<file path="config.mk">
export PLATFORM = asap7
export DESIGN_NAME = steer_en_fsm
export DESIGN_NICKNAME = d
export VERILOG_FILES = /design/src/rtl/segway_pkg.sv /design/src/rtl/steer_tmr.sv /design/src/rtl/steer_en_fsm.sv
export SDC_FILE = /design/constraint.sdc
export NUM_CORES = 1
export LEC_CHECK = 0
export BUFFER_PORTS_ARGS = -buffer_cell BUFx2_ASAP7_75t_R
export CORE_MARGIN = 1
export CORE_UTILIZATION = 55
export CORNER = TC
export DETAILED_ROUTE_END_ITERATION = 7
export PLACE_DENSITY = 0.79
export REMOVE_ABC_BUFFERS = 1
export SYNTH_ARGS = -nofsm -noshare
export SYNTH_HDL_FRONTEND = slang
export SYNTH_SLANG_ARGS = --single-unit
</file>
<file path="constraint.sdc">
# times in ps, capacitances in fF
create_clock -name clk -period 832 [get_ports clk]
set_clock_uncertainty 20 [all_clocks]
set_input_delay 41.6 -clock clk [delete_from_list [all_inputs] [get_ports clk]]
set_output_delay 41.6 -clock clk [all_outputs]
set_load 1 [all_outputs]
</file>
<file path="src/rtl/segway_pkg.sv">
// Shared types and constants for the Segway rider-detect / steer-enable logic.
package segway_pkg;

  localparam int unsigned LD_W  = 12;
  localparam int unsigned SUM_W = 13;
  localparam int unsigned TMR_W = 26;

  localparam logic [LD_W-1:0] MIN_RIDER_WT_DFLT = 12'h200;
  localparam logic [LD_W-1:0] WT_HYST_DFLT      = 12'h040;

  localparam logic [TMR_W-1:0] TMR_FULL_FAST = 26'h000_7FFF;
  localparam logic [TMR_W-1:0] TMR_FULL_SLOW = 26'h3FF_FFFF;

  typedef enum logic [1:0] {
    IDLE  = 2'd0,
    WAIT  = 2'd1,
    STEER = 2'd2
  } steer_state_t;

endpackage

</file>
<file path="src/rtl/steer_tmr.sv">
// Settle timer: counts balanced cycles in WAIT, saturating at the full value.
module steer_tmr
  import segway_pkg::*;
#(
  parameter bit FAST_SIM = 1'b0
) (
  input  logic clk,
  input  logic rst,
  input  logic clr,
  input  logic inc,
  output logic tmr_full
);

  localparam logic [TMR_W-1:0] TMR_FULL = FAST_SIM ? TMR_FULL_FAST : TMR_FULL_SLOW;

  logic [TMR_W-1:0] cnt_q;
  logic [TMR_W-1:0] cnt_d;

  assign tmr_full = (cnt_q == TMR_FULL);

  // Clear wins over increment; holding at full keeps the count from wrapping.
  always_comb begin
    cnt_d = cnt_q;
    if (clr) begin
      cnt_d = '0;
    end else if (inc && !tmr_full) begin
      cnt_d = cnt_q + TMR_W'(1);
    end
  end

  always_ff @(posedge clk) begin
    if (rst) begin
      cnt_q <= '0;
    end else begin
      cnt_q <= cnt_d;
    end
  end

endmodule

</file>
<file path="src/rtl/steer_en_fsm.sv">
// Rider presence / balance FSM: enables steering after a settle time, flags step-off.
module steer_en_fsm
  import segway_pkg::*;
#(
  parameter logic [LD_W-1:0] MIN_RIDER_WT = MIN_RIDER_WT_DFLT,
  parameter logic [LD_W-1:0] WT_HYST      = WT_HYST_DFLT,
  parameter bit              FAST_SIM     = 1'b0
) (
  input  logic            clk,
  input  logic            rst,
  input  logic [LD_W-1:0] lft_ld,
  input  logic [LD_W-1:0] rght_ld,
  output logic            en_steer,
  output logic            rider_off
);

  localparam logic [LD_W-1:0] LOSS_WT = MIN_RIDER_WT - WT_HYST;

  steer_state_t state_q;
  steer_state_t state_d;

  logic [SUM_W-1:0] sum;
  logic [LD_W-1:0]  diff;
  logic             sum_gt_min;
  logic             sum_lt_min;
  logic             diff_gt_1_4;
  logic             diff_gt_15_16;

  logic tmr_clr;
  logic tmr_inc;
  logic tmr_full;
  logic lost;
  logic en_steer_d;
  logic rider_off_d;

  // Load-cell arithmetic, all zero-extended so nothing truncates.
  always_comb begin
    sum           = SUM_W'(lft_ld) + SUM_W'(rght_ld);
    diff          = (lft_ld >= rght_ld) ? (lft_ld - rght_ld) : (rght_ld - lft_ld);
    sum_gt_min    = sum > SUM_W'(MIN_RIDER_WT);
    sum_lt_min    = sum < SUM_W'(LOSS_WT);
    diff_gt_1_4   = 14'({diff, 2'b00}) > 14'(sum);
    diff_gt_15_16 = 17'({diff, 4'b0000}) > (17'(sum) * 17'd15);
  end

  steer_tmr #(
    .FAST_SIM(FAST_SIM)
  ) u_tmr (
    .clk     (clk),
    .rst     (rst),
    .clr     (tmr_clr),
    .inc     (tmr_inc),
    .tmr_full(tmr_full)
  );

  always_ff @(posedge clk) begin
    if (rst) begin
      state_q <= IDLE;
    end else begin
      state_q <= state_d;
    end
  end

  // Weight loss beats imbalance, imbalance beats timer expiry.
  always_comb begin
    state_d = state_q;
    tmr_clr = 1'b0;
    tmr_inc = 1'b0;
    lost    = 1'b0;
    unique case (state_q)
      IDLE: begin
        if (sum_gt_min) begin
          state_d = WAIT;
          tmr_clr = 1'b1;
        end
      end
      WAIT: begin
        if (sum_lt_min) begin
          state_d = IDLE;
          lost    = 1'b1;
        end else if (diff_gt_1_4) begin
          tmr_clr = 1'b1;
        end else if (tmr_full) begin
          state_d = STEER;
        end else begin
          tmr_inc = 1'b1;
        end
      end
      STEER: begin
        if (sum_lt_min) begin
          state_d = IDLE;
          lost    = 1'b1;
        end else if (diff_gt_15_16) begin
          state_d = WAIT;
          tmr_clr = 1'b1;
        end
      end
      default: begin
        state_d = IDLE;
      end
    endcase
  end

  always_comb begin
    en_steer_d  = (state_d == STEER);
    rider_off_d = lost;
  end

  // Outputs registered so en_steer tracks the state on the same edge.
  always_ff @(posedge clk) begin
    if (rst) begin
      en_steer  <= 1'b0;
      rider_off <= 1'b0;
    end else begin
      en_steer  <= en_steer_d;
      rider_off <= rider_off_d;
    end
  end

endmodule

</file>
<file path="asap7_excerpts/config.mk">
# Excerpt of asap7/config.mk
# A value set with ?= is a default, which the design's own settings replace.
export DONT_USE_CELLS          = *x1p*_ASAP7* *xp*_ASAP7*
export DONT_USE_CELLS          += SDF* ICG*
export PLACE_DENSITY ?= 0.60
export MIN_ROUTING_LAYER       ?= M2
export MIN_CLK_ROUTING_LAYER   ?= M4
export MAX_ROUTING_LAYER       ?= M7
</file>
<file path="asap7_excerpts/tech.lef">
# Excerpt of asap7/lef/asap7_tech_1x_201209.lef
LAYER M2
  TYPE ROUTING ;
  DIRECTION HORIZONTAL ;
  WIDTH 0.018 ;
  PITCH 0.045 0.036 ;
END M2
LAYER M3
  TYPE ROUTING ;
  DIRECTION VERTICAL ;
  PITCH 0.036 ;
  WIDTH 0.018 ;
END M3
LAYER M4
  TYPE ROUTING ;
  DIRECTION HORIZONTAL ;
  PITCH 0.048 ;
  WIDTH 0.024 ;
END M4
LAYER M5
  TYPE ROUTING ;
  DIRECTION VERTICAL ;
  PITCH 0.048 ;
  WIDTH 0.024 ;
END M5
LAYER M6
  TYPE ROUTING ;
  DIRECTION HORIZONTAL ;
  PITCH 0.064 ;
  WIDTH 0.032 ;
END M6
LAYER M7
  TYPE ROUTING ;
  DIRECTION VERTICAL ;
  PITCH 0.064 ;
  WIDTH 0.032 ;
  TYPE ROUTING ;
  DIRECTION VERTICAL ;
END M7
# Excerpt of asap7/lef/asap7sc7p5t_28_R_1x_220121a.lef
SITE asap7sc7p5t
  CLASS CORE ;
  SIZE 0.054 BY 0.270 ;
END asap7sc7p5t
</file>
<file path="asap7_excerpts/setRC.tcl">
# Excerpt of asap7/setRC.tcl
# Resistance in kohm and capacitance in fF, per um of wire. Final timing uses extracted values instead.
set_layer_rc -layer M2 -resistance 4.62311E-02 -capacitance 1.84542E-01
set_layer_rc -layer M3 -resistance 3.63251E-02 -capacitance 1.53955E-01
set_layer_rc -layer M4 -resistance 2.03083E-02 -capacitance 1.89434E-01
set_layer_rc -layer M5 -resistance 1.93005E-02 -capacitance 1.71593E-01
set_layer_rc -layer M6 -resistance 1.18619E-02 -capacitance 1.76146E-01
set_layer_rc -layer M7 -resistance 1.25311E-02 -capacitance 1.47030E-01
set_wire_rc -signal -resistance 3.23151E-02 -capacitance 1.73323E-01
set_wire_rc -clock -resistance 5.13971E-02 -capacitance 1.44549E-01
</file>
<file path="asap7_excerpts/cells.lib">
/* Parts of the Liberty data used for synthesis and timing (excerpt, values as in the source). It
   holds, for a selection of cell families, the type with the most instances after synthesis of the
   first run. Some cells of the worst setup path after synthesis of the first run are included. Some
   of that path's arcs have their delay table, with only the index points near the path's slews and
   loads. Where several tables fit an arc's edges, the slowest sets its delay; tables that set no
   delay on this path are left out. All files have the units and conditions of the first. Everything
   else is left out. */
/* asap7/lib/NLDM/asap7sc7p5t_AO_RVT_TT_nldm_211120.lib.gz */
library (asap7sc7p5t_AO_RVT_TT_nldm_211120) {
  delay_model : table_lookup;
  capacitive_load_unit (1,ff);
  leakage_power_unit : "1pW";
  time_unit : "1ps";
  voltage_unit : "1V";
  nom_temperature : 25;
  nom_voltage : 0.7;
  operating_conditions (PVT_0P7V_25C) {
    process : 1;
    temperature : 25;
    voltage : 0.7;
  }
  lu_table_template (delay_template_7x7_x1) {
    variable_1 : input_net_transition;
    variable_2 : total_output_net_capacitance;
  }
  cell (AO21x1_ASAP7_75t_R) {
    area : 0.08748;
    leakage_power () {
      value : 121.333;
    }
    pin (Y) {
      direction : output;
      function : "(A1 * A2) + (B)";
      timing () {
        related_pin : "B";
        timing_sense : positive_unate;
        timing_type : combinational;
        when : "(!A1 * A2)";
        cell_fall (delay_template_7x7_x1) {
          index_1 ("20, 40, 80");
          index_2 ("0.72, 1.44");
          values ( \
            "24.6174, 27.6486", \
            "28.9417, 32.0751", \
            "35.149, 38.4277" \
          );
        }
      }
    }
    pin (A1) {
      direction : input;
      capacitance : 0.556025;
    }
    pin (A2) {
      direction : input;
      capacitance : 0.57002;
    }
    pin (B) {
      direction : input;
      capacitance : 0.570737;
    }
  }
}
/* asap7/lib/NLDM/asap7sc7p5t_INVBUF_RVT_TT_nldm_220122.lib.gz */
library (asap7sc7p5t_INVBUF_RVT_TT_nldm_211120) {
  cell (INVx1_ASAP7_75t_R) {
    area : 0.04374;
    leakage_power () {
      value : 51.1588;
    }
    pin (Y) {
      direction : output;
      function : "!A";
    }
    pin (A) {
      direction : input;
      capacitance : 0.619928;
    }
  }
}
/* asap7/lib/NLDM/asap7sc7p5t_SIMPLE_RVT_TT_nldm_211120.lib.gz */
library (asap7sc7p5t_SIMPLE_RVT_TT_nldm_211120) {
  lu_table_template (delay_template_7x7_x1) {
    variable_1 : input_net_transition;
    variable_2 : total_output_net_capacitance;
  }
  cell (FAx1_ASAP7_75t_R) {
    area : 0.20412;
    pin (CON) {
      direction : output;
      function : "(!A * !B) + (!A * !CI) + (!B * !CI)";
    }
    pin (SN) {
      direction : output;
      function : "(A * B * !CI) + (A * !B * CI) + (!A * B * CI) + (!A * !B * !CI)";
      timing () {
        related_pin : "CON";
        timing_sense : negative_unate;
        timing_type : combinational_rise;
        when : "(!A * !B * CI)";
        cell_rise (delay_template_7x7_x1) {
          index_1 ("20, 40, 80");
          index_2 ("0.72, 1.44, 2.88");
          values ( \
            "16.4957, 20.8847, 29.4125", \
            "21.7195, 27.3014, 36.4748", \
            "28.6751, 36.5068, 48.7636" \
          );
        }
      }
    }
    pin (A) {
      direction : input;
      capacitance : 1.82696;
    }
    pin (B) {
      direction : input;
      capacitance : 1.99671;
    }
    pin (CI) {
      direction : input;
      capacitance : 1.49446;
    }
  }
  cell (NAND2x1_ASAP7_75t_R) {
    area : 0.08748;
    leakage_power () {
      value : 91.2355;
    }
    pin (Y) {
      direction : output;
      function : "(!A) + (!B)";
      timing () {
        related_pin : "A";
        timing_sense : negative_unate;
        timing_type : combinational;
        cell_rise (delay_template_7x7_x1) {
          index_1 ("10, 20, 40, 80");
          index_2 ("0.72, 1.44, 2.88");
          values ( \
            "12.0925, 15.154, 20.9162", \
            "15.7507, 18.7545, 24.5881", \
            "21.3315, 25.3203, 32.1452", \
            "29.1912, 34.8475, 43.9521" \
          );
        }
      }
    }
    pin (A) {
      direction : input;
      capacitance : 0.990183;
    }
    pin (B) {
      direction : input;
      capacitance : 0.990331;
    }
  }
  cell (OR3x1_ASAP7_75t_R) {
    area : 0.08748;
    leakage_power () {
      value : 98.7865;
    }
    pin (Y) {
      direction : output;
      function : "(A) + (B) + (C)";
    }
    pin (A) {
      direction : input;
      capacitance : 0.591509;
    }
    pin (B) {
      direction : input;
      capacitance : 0.553062;
    }
    pin (C) {
      direction : input;
      capacitance : 0.553348;
    }
  }
  cell (OR4x1_ASAP7_75t_R) {
    area : 0.10206;
    pin (Y) {
      direction : output;
      function : "(A) + (B) + (C) + (D)";
      timing () {
        related_pin : "B";
        timing_sense : positive_unate;
        timing_type : combinational;
        cell_fall (delay_template_7x7_x1) {
          index_1 ("5, 10, 20, 40");
          index_2 ("0.72, 1.44");
          values ( \
            "34.338, 38.4063", \
            "35.3552, 39.434", \
            "37.5363, 41.6042", \
            "42.1769, 46.2311" \
          );
        }
      }
    }
    pin (A) {
      direction : input;
      capacitance : 0.596175;
    }
    pin (B) {
      direction : input;
      capacitance : 0.551855;
    }
    pin (C) {
      direction : input;
      capacitance : 0.547777;
    }
    pin (D) {
      direction : input;
      capacitance : 0.567232;
    }
  }
  cell (XNOR2x2_ASAP7_75t_R) {
    area : 0.16038;
    leakage_power () {
      value : 236.537;
    }
    pin (Y) {
      direction : output;
      function : "(A * B) + (!A * !B)";
      timing () {
        related_pin : "A";
        timing_sense : negative_unate;
        timing_type : combinational;
        when : "!B";
        cell_rise (delay_template_7x7_x1) {
          index_1 ("10, 20, 40");
          index_2 ("1.44, 2.88");
          values ( \
            "30.276, 33.5852", \
            "32.8098, 36.1155", \
            "36.9053, 40.2208" \
          );
        }
      }
    }
    pin (A) {
      direction : input;
      capacitance : 0.972655;
    }
    pin (B) {
      direction : input;
      capacitance : 0.940348;
    }
  }
}
</file>
Word-level counts from Yosys, hierarchy flattened --
Cells that the tools add are included.
Word-level totals: word-level logic and storage cells 44, input bits 26, output and inout bits 2, register bits after elaboration 30
Operators by class: reductions and logical operators 6, eq/ne operators 4, mux-type cells 19, multiply operators 1, bitwise gates (word level) 1, add/sub/neg operators 4, order comparisons 5
Operators by type and width (number):
- $add A26 B1 Y26 const B | 1
- $eq A26 B26 Y1 const B | 1
- $sub A12 B12 Y12 | 2
- $gt A16 B17 Y1 | 1
- $mul A13 B4 Y17 const B | 1
- $gt A14 B13 Y1 | 1
- $add A12 B12 Y13 | 1
- $gt A13 B10 Y1 const B | 1
- $lt A13 B9 Y1 const B | 1
- $ge A12 B12 Y1 | 1
- $mux W12 | 1
- $mux W2 | 6
- $mux W1 | 10
- $pmux W2 S3 | 1
- $reduce_or A2 Y1 | 3
- $eq A2 B2 Y1 const B | 2
- $pmux W1 S3 | 1
- $eq A2 B1 Y1 const B | 1
- $logic_not A2 Y1 | 1
- $logic_and A1 B1 Y1 | 1
- $logic_not A1 Y1 | 1
- $not A1 Y1 | 1

Longest topological paths before layout --
Gate-level depths: netlist of the first run.
word-level depth 7, mapped depth 29

Hierarchy --
Synthesis of the first run repeated with hierarchy kept, for this count alone.
Unflattened totals: cell total of the unflattened synthesis 630, area total of the unflattened synthesis 74.810 µm²
By module, submodules not included:
- steer_en_fsm | times used 1, area each 56.235 µm², cells an instance 498
- steer_tmr | times used 1, area each 18.575 µm², cells an instance 132

Worst setup path before layout of the first run --
Ideal clock, no wire load.
path type input-to-reg, from input port lft_ld[0], to register u_tmr.cnt_q[13], data required time 791.8 ps, slack -124.4 ps, path buffers 3, stages on the path 28, setup time 20.2 ps, data arrival time 916.2 ps, path through BUFx2 -> NAND2x1 -> FAx1 -> AO21x1 -> AO221x1 -> NAND2x1 -> XNOR2x2 -> INVx1 -> FAx1 -> INVx1 -> FAx1 -> OR2x2 -> AND3x1 -> AOI21x1 -> AND4x1 -> AO221x1 -> MAJx2 -> MAJx2 -> OA211x2 -> OR4x1 -> XNOR2x2 -> OA211x2 -> AO221x1 -> OA22x2 -> OA211x2 -> BUFx6f -> BUFx6f -> AND3x2
Between the ends: longest elaborated chain between the ends 7, elaborated cells between the ends (all ways) 21
Ends and longest elaborated chain:
- start, declared | RTL line steer_en_fsm.sv:11 | input logic [LD_W-1:0] lft_ld,
- $add A12 B12 Y13 (tied with other cells) | RTL line steer_en_fsm.sv:38 | sum = SUM_W'(lft_ld) + SUM_W'(rght_ld);
- $mul A13 B4 Y17 / $mux W12 (equally long branches) | RTL line steer_en_fsm.sv:43, steer_en_fsm.sv:39
- $gt A16 B17 Y1 / $gt A14 B13 Y1 (equally long branches) | RTL line steer_en_fsm.sv:43, steer_en_fsm.sv:42
- $mux W1, on equally long branches | RTL line steer_en_fsm.sv:93, steer_en_fsm.sv:81
- $mux W1, on equally long branches | RTL line steer_en_fsm.sv:90, steer_en_fsm.sv:78
- $pmux W1 S3 / $mux W1 (equally long branches) | RTL line steer_en_fsm.sv:70 | unique case (state_q)
- $reduce_or A2 Y1 (no line) / $logic_and A1 B1 Y1 (equally long branches)
- end signal, assigned | RTL line steer_tmr.sv:35 | cnt_q <= cnt_d;
- end, declared | RTL line steer_tmr.sv:16 | logic [TMR_W-1:0] cnt_q;
Several ways; a longest one is shown, not always the timed one. A chain may end at the register's enable or synchronous reset.

Worst setup path in the final report of the first run --
from input port lft_ld[0], to register u_tmr.cnt_q[4]
Same word-level chain as after synthesis.

The excerpt's cells in the synthesized netlist of the first run --
Cells by type:
- INVx1 | number 87, total area 3.805 µm²
- NAND2x1 | number 57, total area 4.986 µm²
- AO21x1 | number 56, total area 4.899 µm²
- XNOR2x2 | number 36, total area 5.774 µm²
- OR3x1 | number 34, total area 2.974 µm²
- FAx1 | number 21, total area 4.287 µm²
- OR4x1 | number 10, total area 1.021 µm²
- types not in the excerpt (38) | number 410, total area 53.684 µm²
- all cells | number 711, total area 81.429 µm²

Worst setup path after synthesis of the first run, arc by arc --
Ideal clock, no wire load.
Start of the path: path type input-to-reg, input arrival 41.6 ps
Arcs:
- BUFx2 | arc A->Y, edges fall->fall, slew at the input 0.0 ps, fanout 10, load capacitance 6.80 fF, cell delay 26.8 ps, output arrival 68.4 ps
- NAND2x1 | arc A->Y, edges fall->rise, slew at the input 27.0 ps, fanout 1, load capacitance 1.49 fF, cell delay 21.3 ps, output arrival 89.7 ps
- FAx1 | arc CI->CON, edges rise->fall, slew at the input 23.5 ps, fanout 2, load capacitance 1.54 fF, cell delay 25.0 ps, output arrival 114.7 ps
- AO21x1 | arc B->Y, edges fall->fall, slew at the input 34.3 ps, fanout 2, load capacitance 0.91 fF, cell delay 28.5 ps, output arrival 143.2 ps
- AO221x1 | arc B1->Y, edges fall->fall, slew at the input 11.6 ps, fanout 2, load capacitance 1.47 fF, cell delay 32.3 ps, output arrival 175.5 ps
- NAND2x1 | arc A->Y, edges fall->rise, slew at the input 17.3 ps, fanout 1, load capacitance 0.97 fF, cell delay 15.8 ps, output arrival 191.3 ps
- XNOR2x2 | arc A->Y, edges rise->fall, slew at the input 17.1 ps, fanout 5, load capacitance 4.20 fF, cell delay 44.0 ps, output arrival 235.2 ps
- INVx1 | arc A->Y, edges fall->rise, slew at the input 21.2 ps, fanout 6, load capacitance 7.13 fF, cell delay 38.3 ps, output arrival 273.5 ps
- FAx1 | arc A->CON, edges rise->fall, slew at the input 64.9 ps, fanout 1, load capacitance 2.00 fF, cell delay 35.5 ps, output arrival 309.0 ps
- FAx1 | arc CON->SN, edges fall->rise, slew at the input 48.7 ps, fanout 1, load capacitance 0.62 fF, cell delay 22.4 ps, output arrival 331.4 ps
- INVx1 | arc A->Y, edges rise->fall, slew at the input 39.6 ps, fanout 1, load capacitance 1.49 fF, cell delay 18.0 ps, output arrival 349.4 ps
- FAx1 | arc CI->SN, edges fall->rise, slew at the input 19.7 ps, fanout 4, load capacitance 2.87 fF, cell delay 77.1 ps, output arrival 426.4 ps
- [... 5 more ...]
- MAJx2 | arc C->Y, edges fall->fall, slew at the input 27.0 ps, fanout 1, load capacitance 0.96 fF, cell delay 32.2 ps, output arrival 603.4 ps
- MAJx2 | arc C->Y, edges fall->fall, slew at the input 11.8 ps, fanout 3, load capacitance 1.93 fF, cell delay 30.4 ps, output arrival 633.9 ps
- OA211x2 | arc C->Y, edges fall->fall, slew at the input 14.0 ps, fanout 1, load capacitance 0.55 fF, cell delay 37.5 ps, output arrival 671.4 ps
- OR4x1 | arc B->Y, edges fall->fall, slew at the input 12.5 ps, fanout 1, load capacitance 0.97 fF, cell delay 37.3 ps, output arrival 708.7 ps
- XNOR2x2 | arc A->Y, edges fall->rise, slew at the input 15.9 ps, fanout 2, load capacitance 1.64 fF, cell delay 32.2 ps, output arrival 741.0 ps
- OA211x2 | arc A2->Y, edges rise->rise, slew at the input 13.4 ps, fanout 1, load capacitance 0.46 fF, cell delay 25.2 ps, output arrival 766.1 ps
- AO221x1 | arc A1->Y, edges rise->rise, slew at the input 10.2 ps, fanout 2, load capacitance 1.21 fF, cell delay 30.2 ps, output arrival 796.3 ps
- OA22x2 | arc A2->Y, edges rise->rise, slew at the input 17.6 ps, fanout 2, load capacitance 1.49 fF, cell delay 25.6 ps, output arrival 821.9 ps
- OA211x2 | arc B->Y, edges rise->rise, slew at the input 12.4 ps, fanout 1, load capacitance 1.20 fF, cell delay 28.1 ps, output arrival 850.0 ps
- BUFx6f | arc A->Y, edges rise->rise, slew at the input 13.3 ps, fanout 8, load capacitance 5.01 fF, cell delay 19.3 ps, output arrival 869.3 ps
- BUFx6f | arc A->Y, edges rise->rise, slew at the input 11.7 ps, fanout 10, load capacitance 6.73 fF, cell delay 20.1 ps, output arrival 889.4 ps
- AND3x2 | arc A->Y, edges rise->rise, slew at the input 14.2 ps, fanout 1, load capacitance 0.56 fF, cell delay 26.8 ps, output arrival 916.2 ps
At the end point: data arrival time 916.2 ps, data required time 791.8 ps, slack -124.4 ps

==> flow_metrics.env, run 1 <==
export IMPL_post_synth_num_cell_types=45
export IMPL_crit_path_end="u_tmr.cnt_q[4]"
export IMPL_core_area_um2=144
export IMPL_routedWlPerCell_um=1.79
export IMPL_outcome="finished, violations left"
export IMPL_rsz0062_at_grt="true"
export IMPL_ys_seq_elements=29
export IMPL_synthToLayoutAreaGrowth_pct=15.9
export IMPL_final_layout_size_suffix_gt1_frac=0.461
export IMPL_critPathMostFrequentCell="AO221x1_ASAP7_75t_R"
export IMPL_yosys_warnings=1
export IMPL_cts_clk_slew_worst_paths_ps=19
export IMPL_synth_top_cell_area_share=0.104
export IMPL_routed_wl_um=1630
export IMPL_slew_viol_final=0
export IMPL_final_setup_worst_slack_ps=-1.20
export IMPL_vdd_ir_drop_worst_v=0.00344
export IMPL_cp_end_kind="flop"
export IMPL_drt_initial_drc_count=189
export IMPL_clk_insertion_delay_late_ps=54
export IMPL_fin_tns_setup_ps=-8.14
export IMPL_cts_buffers=5
export IMPL_globalRoute_totalOverflow=0
export IMPL_critPathLaunch="lft_ld[0]"
export IMPL_placedInstanceArea_um2=91.2
export IMPL_worst_r2r_cell_count=14
export IMPL_min_delay_startpoint="rst"
export IMPL_dpl_hpwl_um=1380
export IMPL_worst_path_max_delay_cell="FAx1_ASAP7_75t_R"
export IMPL_worst_hold_path_type="in -> reg"
export IMPL_r2r_slack_ps=204
export IMPL_grt_pass1_wl_um=2720
export IMPL_m4RoutedLength_um=130
export IMPL_final_core_area_utilization=0.657
export IMPL_critical_path_top_delay_family="compound AO/OA/AOI/OAI gates"
export IMPL_max_clock_freq_ghz=1.20
export IMPL_die_height_um=14.2
export IMPL_timing_critical_path_depth=27
export IMPL_nets=872
export IMPL_grt_pass1_vias=6450
export IMPL_failed_checks="setup timing"
export IMPL_gp_routability_congestion=0.604
export IMPL_floorplan_die_area_um2=201
export IMPL_setup_worst_path_start_class="input pin"
export IMPL_die_w_um=14.2
export IMPL_clock_sinks=29
export IMPL_worst_slew_pin_tran_ps=116
export IMPL_cts_htree_levels=2
export IMPL_cts_path_max_buffers=2
export IMPL_p_leak_uw=0.0757
export IMPL_critPathBufInv=5
export IMPL_path_class="in -> reg"
export IMPL_largest_net_degree_at_the_start_of_global_routing=27
export IMPL_layout_worst_path_cycle_share=1.00
export IMPL_initial_utilization=0.567
export IMPL_detailed_routing_wirelength_on_m2_um=598
export IMPL_groute_usage_overall=0.100
export IMPL_root_buffer="BUFx4_ASAP7_75t_R"
export IMPL_crit_reg2reg_launch="u_tmr.cnt_q[0]"
export IMPL_timing_critical_path_required_ps=852
export IMPL_netlist_top_cells_area="DFFHQNx1_ASAP7_75t_R, XNOR2x2_ASAP7_75t_R, NAND2x1_ASAP7_75t_R"
export IMPL_rr_endpoint="u_tmr.cnt_q[0]"
export IMPL_top_level_i_o_count=28
export IMPL_netlist_top_cell_by_area="DFFHQNx1_ASAP7_75t_R"
export IMPL_route_m3_wl_um=881
export IMPL_cts_tree="done"
export IMPL_synthesis_area_per_instance_um2=0.115
export IMPL_drt_drc_violations_left=0
export IMPL_final_antenna_net_count=0
export IMPL_finish_instance_area_um2=94.4
export IMPL_num_vias=6701
export IMPL_power_density_nw_per_um2=8110
export IMPL_final_setup_viol_count=12
export IMPL_firstDrtPassIters=4
export IMPL_synth_yosys_seq_area_share=0.104
export IMPL_vias_per_cell=7.33
export IMPL_layout_cells_non_filler=914
export IMPL_row_count=44
export IMPL_placement_io_buffers=27
export IMPL_cp_slowest_stage_delay_ps=56
export IMPL_dp_cells=890
export IMPL_maxCapViolations=0
export IMPL_worstPathArrival_ps=853
export IMPL_maxSlewHeadroom=0.637
export IMPL_timing_hold_violations_final=0
export IMPL_crit_fanout=7
export IMPL_synth_cells=711
export IMPL_synthesis_area_um2=81.4
export IMPL_period_needed_ps=833
export IMPL_antenna_diode_count=0
## what timing repair did
item,in CTS,in global routing
setup endpoints to repair,22,22
endpoints found under the hold margin,3,0
pin swaps,21,33
setup buffers,8,4
gates resized for setup,8,16
hold buffers,2,0
gates cloned,2,0
## state kept, by name, indices dropped and copies added (netlist names)
signal       count
u_tmr.cnt_q     26
state_q          2
rider_off        1
## worst min-delay path by stage
| stage | endpoint | slack (ps) | cells after the start |
|---|---|---|---|
| final | state_q[0] | 11 | 4 |
| after CTS | rider_off | 10 | 4 |
| after global placement | state_q[0] | 38 | 2 |
| after detailed placement | state_q[0] | 38 | 2 |
| after global routing | state_q[0] | 12 | 4 |
| after floorplan | state_q[0] | 16 | 1 |
## worst reg2reg max path, stage delays in order, from the launching register on
cell and delay [ps]:
DFFHQNx1_ASAP7_75t_R 64, OR3x1_ASAP7_75t_R 42, OR2x2_ASAP7_75t_R 30, OR3x1_ASAP7_75t_R 39, OR4x1_ASAP7_75t_R 47, NOR2x1_ASAP7_75t_R 21
AND2x2_ASAP7_75t_R 31, NAND2x1_ASAP7_75t_R 14, OR3x1_ASAP7_75t_R 63, OR4x1_ASAP7_75t_R 61, OR3x1_ASAP7_75t_R 36, AND3x1_ASAP7_75t_R 47
BUFx6f_ASAP7_75t_R 47, XNOR2x2_ASAP7_75t_R 38, AND2x4_ASAP7_75t_R 18
## logic make-up (layout without fill, tap and decap cells)
logic type,count (synthesis),after routing,share of synthesized area
AOI/OAI and AO/OA,204,205,0.308
DFF,29,29,0.104
adders and majority gates,45,45,0.0913
xor gates and xnor gates,58,58,0.115
buffers and inverters,118,232,0.0876
and+or+nand+nor,257,257,0.294
## cell usage in the layout, fill, tap and decap left out, types with 5 or more instances in the layout
master,Yosys,final
NOR3x1_ASAP7_75t_R,6,6
XNOR2x2_ASAP7_75t_R,36,36
OA21x2_ASAP7_75t_R,28,28
AOI211x1_ASAP7_75t_R,6,6
MAJx2_ASAP7_75t_R,24,24
DFFHQNx1_ASAP7_75t_R,29,29
BUFx4_ASAP7_75t_R,0,5
AND2x2_ASAP7_75t_R,33,33
XOR2x2_ASAP7_75t_R,17,17
OR2x2_ASAP7_75t_R,27,27
OR3x1_ASAP7_75t_R,34,34
AO21x1_ASAP7_75t_R,56,56
AND3x1_ASAP7_75t_R,29,29
AND4x1_ASAP7_75t_R,12,12
AO31x2_ASAP7_75t_R,6,6
AOI21x1_ASAP7_75t_R,14,14
AO221x1_ASAP7_75t_R,17,17
OR4x1_ASAP7_75t_R,10,10
INVx1_ASAP7_75t_R,87,82
AO22x1_ASAP7_75t_R,8,8
NAND2x1_ASAP7_75t_R,57,56
AO32x1_ASAP7_75t_R,6,6
NOR2x1_ASAP7_75t_R,23,23
BUFx3_ASAP7_75t_R,3,100
OA211x2_ASAP7_75t_R,19,20
AND3x2_ASAP7_75t_R,16,16
BUFx2_ASAP7_75t_R,10,26
OAI21x1_ASAP7_75t_R,17,17
OA31x2_ASAP7_75t_R,7,7
AOI22x1_ASAP7_75t_R,5,5
BUFx6f_ASAP7_75t_R,10,7
FAx1_ASAP7_75t_R,21,21
XNOR2x1_ASAP7_75t_R,5,5
## report_power, final
part           leakage (uW)  switching [uW]  internal (uW)
logic                0.0681             305            383
registers           0.00635           0.457           41.7
clock network       0.00128            14.3           22.0
total                0.0757             319            446
## metrics by stage
stage	worst slack, ps	hold slack [ps]	power, uW
floorplan	-111	16.3	552
global placement	-69.0	37.7	692
detailed placement	-83.1	37.9	704
CTS	1.21	10.0	755
global route	-26.2	11.7	793
finish	-1.20	11.3	766
## synth_stat cells, drive strengths merged
cell    instances
OR3            34
OA21           28
AO33            1
NOR2           23
AOI22           5
OA211          19
MAJ            24
DFFHQN         29
AND4           12
NOR3            6
AO31            6
OR5             2
NAND2          58
OAI21          17
AND3           45
OA22            3
NAND3           1
AO22            8
INV            88
AND5            2
XNOR2          41
AND2           37
OA33            2
AOI211          6
FA             21
AO221          18
OA31            7
AOI21          14
OAI22           4
AO211           4
BUF            30
AO32            6
OR4            10
OR2            27
AO21           56
XOR2           17
## cell type report
cell class	count	area [um2]
multi-input cells	565	66.0
clock buffers	8	0.991
fillers	706	49.3
flip-flops and latches	29	8.46
repair buffers	136	12.3
inverters	88	3.98
well taps	88	2.57
## metal layers
layer / GRT usage / part of all wire
M7: 0 / 0
M6: 0 / 0
M5: 0.0128 / 0.015
M4: 0.0137 / 0.080
M3: 0.230 / 0.54
M2: 0.220 / 0.37
(Power assumes the default switching activity.)
==> run 2: changes to the inputs <==
Settings changed: PLACE_DENSITY 0.79 to 0.8, SYNTH_HIERARCHICAL from default to 1, SYNTH_MINIMUM_KEEP_SIZE from default to 0.
==> run 2 against run 1 <==
  * The run still ends with setup timing unresolved
  * Sequential share of layout area is 0.55 points higher
  * Hold slack got worse by 7.1 ps
  * Clock-buffer cell count stayed put
  * Critical path depth grew 1
  * Critical endpoint is now u_tmr/cnt_q[15]
  * Largest cell class unchanged
  * Highest routed layer unchanged
==> flow_metrics.env, run 2 <==
export IMPL_outcome="finished, violations left"
export IMPL_failed_checks="setup timing"
export IMPL_worstPathArrival_ps=902
export IMPL_cp_slowest_stage_delay_ps=59
export IMPL_layout_worst_path_cycle_share=1.05
export IMPL_max_clock_freq_ghz=1.15
export IMPL_synthesis_area_um2=74.8
export IMPL_cts_path_max_buffers=2
export IMPL_worst_path_max_delay_cell="FAx1_ASAP7_75t_R"
export IMPL_die_w_um=13.7
export IMPL_routedWlPerCell_um=1.91
export IMPL_finish_instance_area_um2=88.9
export IMPL_filler_cell_count=641
export IMPL_placement_io_buffers=27
export IMPL_synthTopCellsByCount="INVx1_ASAP7_75t_R, AND2x2_ASAP7_75t_R, OR3x1_ASAP7_75t_R, XNOR2x2_ASAP7_75t_R, AO21x1_ASAP7_75t_R"
export IMPL_synth_top_cell_area_share=0.113
export IMPL_gp_routability_congestion=0.609
export IMPL_groute_usage_overall=0.105
export IMPL_setup_worst_path_start_class="input pin"
export IMPL_synth_cells=630
export IMPL_final_layout_size_suffix_gt1_frac=0.506
export IMPL_critPathBufInv=4
export IMPL_final_core_area_utilization=0.675
export IMPL_routed_wl_um=1600
export IMPL_final_setup_worst_slack_ps=-40.7
export IMPL_worst_hold_path_type="in -> reg"
export IMPL_synthFlopType="DFFHQNx1_ASAP7_75t_R"
export IMPL_largestRegisters="u_tmr/cnt_q: 26 flops, state_q: 2 flops, rider_off: 1 flops"
export IMPL_firstDrtPassIters=4
export IMPL_initial_utilization=0.568
export IMPL_grt_pass1_wl_um=2590
export IMPL_num_vias=6305
export IMPL_period_needed_ps=873
export IMPL_cp_end_kind="flop"
export IMPL_critPathMostFrequentCell="MAJx2_ASAP7_75t_R"
export IMPL_cts_buffers=5
export IMPL_path_class="in -> reg"
export IMPL_registers_top_by_ff_count="u_tmr/cnt_q"
export IMPL_crit_fanout=5
export IMPL_netlist_top_cells_area="DFFHQNx1_ASAP7_75t_R, XNOR2x2_ASAP7_75t_R, FAx1_ASAP7_75t_R"
export IMPL_antenna_diode_count=0
export IMPL_placedInstanceArea_um2=85.3
export IMPL_cts_hold_fix_buffers=0
export IMPL_rsz0062_at_grt="true"
export IMPL_timing_hold_violations_final=0
export IMPL_core_area_um2=132
export IMPL_vdd_ir_drop_worst_v=0.00332
export IMPL_maxSlewHeadroom=0.601
export IMPL_final_antenna_net_count=0
export IMPL_critical_path_top_delay_family="adder cells"
export IMPL_top_level_i_o_count=28
export IMPL_async_reset_ff_frac=0
export IMPL_cts_tree="done"
export IMPL_row_count=42
export IMPL_final_setup_viol_count=26
export IMPL_synthToLayoutAreaGrowth_pct=18.8
export IMPL_root_buffer="BUFx4_ASAP7_75t_R"
export IMPL_design_power_total_uw=788
export IMPL_nets=795
export IMPL_grt_pass1_vias=5951
export IMPL_clk_insertion_delay_late_ps=55
export IMPL_mostFrequentLayoutCells="BUFx3_ASAP7_75t_R, INVx1_ASAP7_75t_R, AND2x2_ASAP7_75t_R"
export IMPL_multi_input_comb_area_um2=61.1
export IMPL_cts_clk_slew_worst_paths_ps=21
export IMPL_power_density_nw_per_um2=8870
export IMPL_dpl_hpwl_um=1310
export IMPL_largest_register_ff_count=26
export IMPL_globalRoute_totalOverflow=0
export IMPL_dpl_ws_ps=-135
export IMPL_netlist_top_cell_by_area="DFFHQNx1_ASAP7_75t_R"
export IMPL_timing_critical_path_required_ps=861
export IMPL_drt_drc_violations_left=0
export IMPL_slew_viol_final=0
export IMPL_synth_most_common_cell="INVx1_ASAP7_75t_R"
export IMPL_floorplan_die_area_um2=187
export IMPL_largest_net_degree_at_the_start_of_global_routing=16
export IMPL_fin_tns_setup_ps=-760
export IMPL_die_height_um=13.7
export IMPL_drt_initial_drc_count=168
export IMPL_post_synth_num_cell_types=51
export IMPL_cts_htree_levels=2
export IMPL_maxCapViolations=0
export IMPL_final_common_cell="BUFx3_ASAP7_75t_R"
export IMPL_ys_seq_elements=29
export IMPL_clock_sinks=29
export IMPL_combined_flip_flop_and_latch_cell_area_um2=8.46
export IMPL_synth_yosys_seq_area_share=0.113
export IMPL_p_leak_uw=0.0711
export IMPL_synthesis_area_per_instance_um2=0.119
export IMPL_worst_slew_pin_tran_ps=128
export IMPL_yosys_warnings=33
export IMPL_vias_per_cell=7.57
run 2: cell count changes in the layout (fill, tap and decap cells not counted), sizes merged, moves of 7 or more:
cell / before / now
NAND2: 58 / 31
OAI21: 17 / 29
AND3: 45 / 29
AO221: 18 / 10
MAJ: 24 / 32
AO21: 56 / 34
INV: 88 / 69
OR2: 27 / 20
run 2: metrics by stage:
step / cells / hold WS [ps]
2_1_floorplan: 606 / 31.8
3_5_place_dp: 811 / 41.7
6_report: 833 / 4.15
5_1_grt: 833 / 4.20
4_1_cts: 826 / 4.01
3_3_place_gp: 811 / 40.5
run 2: path summary, 6_finish.rpt:
kind / start / to / slack, ps / cells past startpoint
setup / recovery: lft_ld[0] / u_tmr/cnt_q[15] / -41 / 28
hold / removal: rst / rider_off / 4 / 3
setup reg to reg: u_tmr/cnt_q[0] / u_tmr/cnt_q[9] / 384 / 10
hold reg to reg: u_tmr/cnt_q[14] / u_tmr/cnt_q[14] / 41 / 1
run 2: kinds of logic after synthesis:
group           synth area share
compound gates             0.324
xor+xnor                   0.110
flops                      0.113
simple gates               0.267
buf+inv                   0.0731
fa+ha+maj                  0.113
run 2: area by class of cell:
cell class                 count  area share
inverter                      69      0.0351
timing repair buffer         135       0.144
tap                           84      0.0276
sequential                    29      0.0951
multi-input combinational    508       0.688
clock buffer                   8      0.0107
run 2: what timing repair did:
item / 4_1_cts / 5_1_grt
pin swaps: 37 / 32
gates resized for setup: 30 / 9
setup buffers: 7 / 8
endpoints found under the setup margin: 28 / 28
run 2: power by group:
part / switching [uW] / leakage (uW) / internal, uW
clock: 14.8 / 0.00118 / 20.2
combinational: 300 / 0.0635 / 410
sequential: 0.846 / 0.00635 / 42.2
run 2: layer usage:
layer,routed length (um),part of all wire,up-vias,global-route usage
M5,30,0.019,0,0.0189
M7,0,0,-,0
M6,0,0,0,0
M3,855,0.54,360,0.234
M4,144,0.090,31,0.0165
M1,-,-,2463,-
M2,563,0.35,3451,0.234
run 2: worst register-to-register path: cells and delay by family (launching register included):
kind / cells / stage delay [ps]
and+or+nand+nor: 6 / 225
xor gates and xnor gates: 1 / 33
DFF: 1 / 75
AOI/OAI and AO/OA: 1 / 45
buffers and inverters: 2 / 40
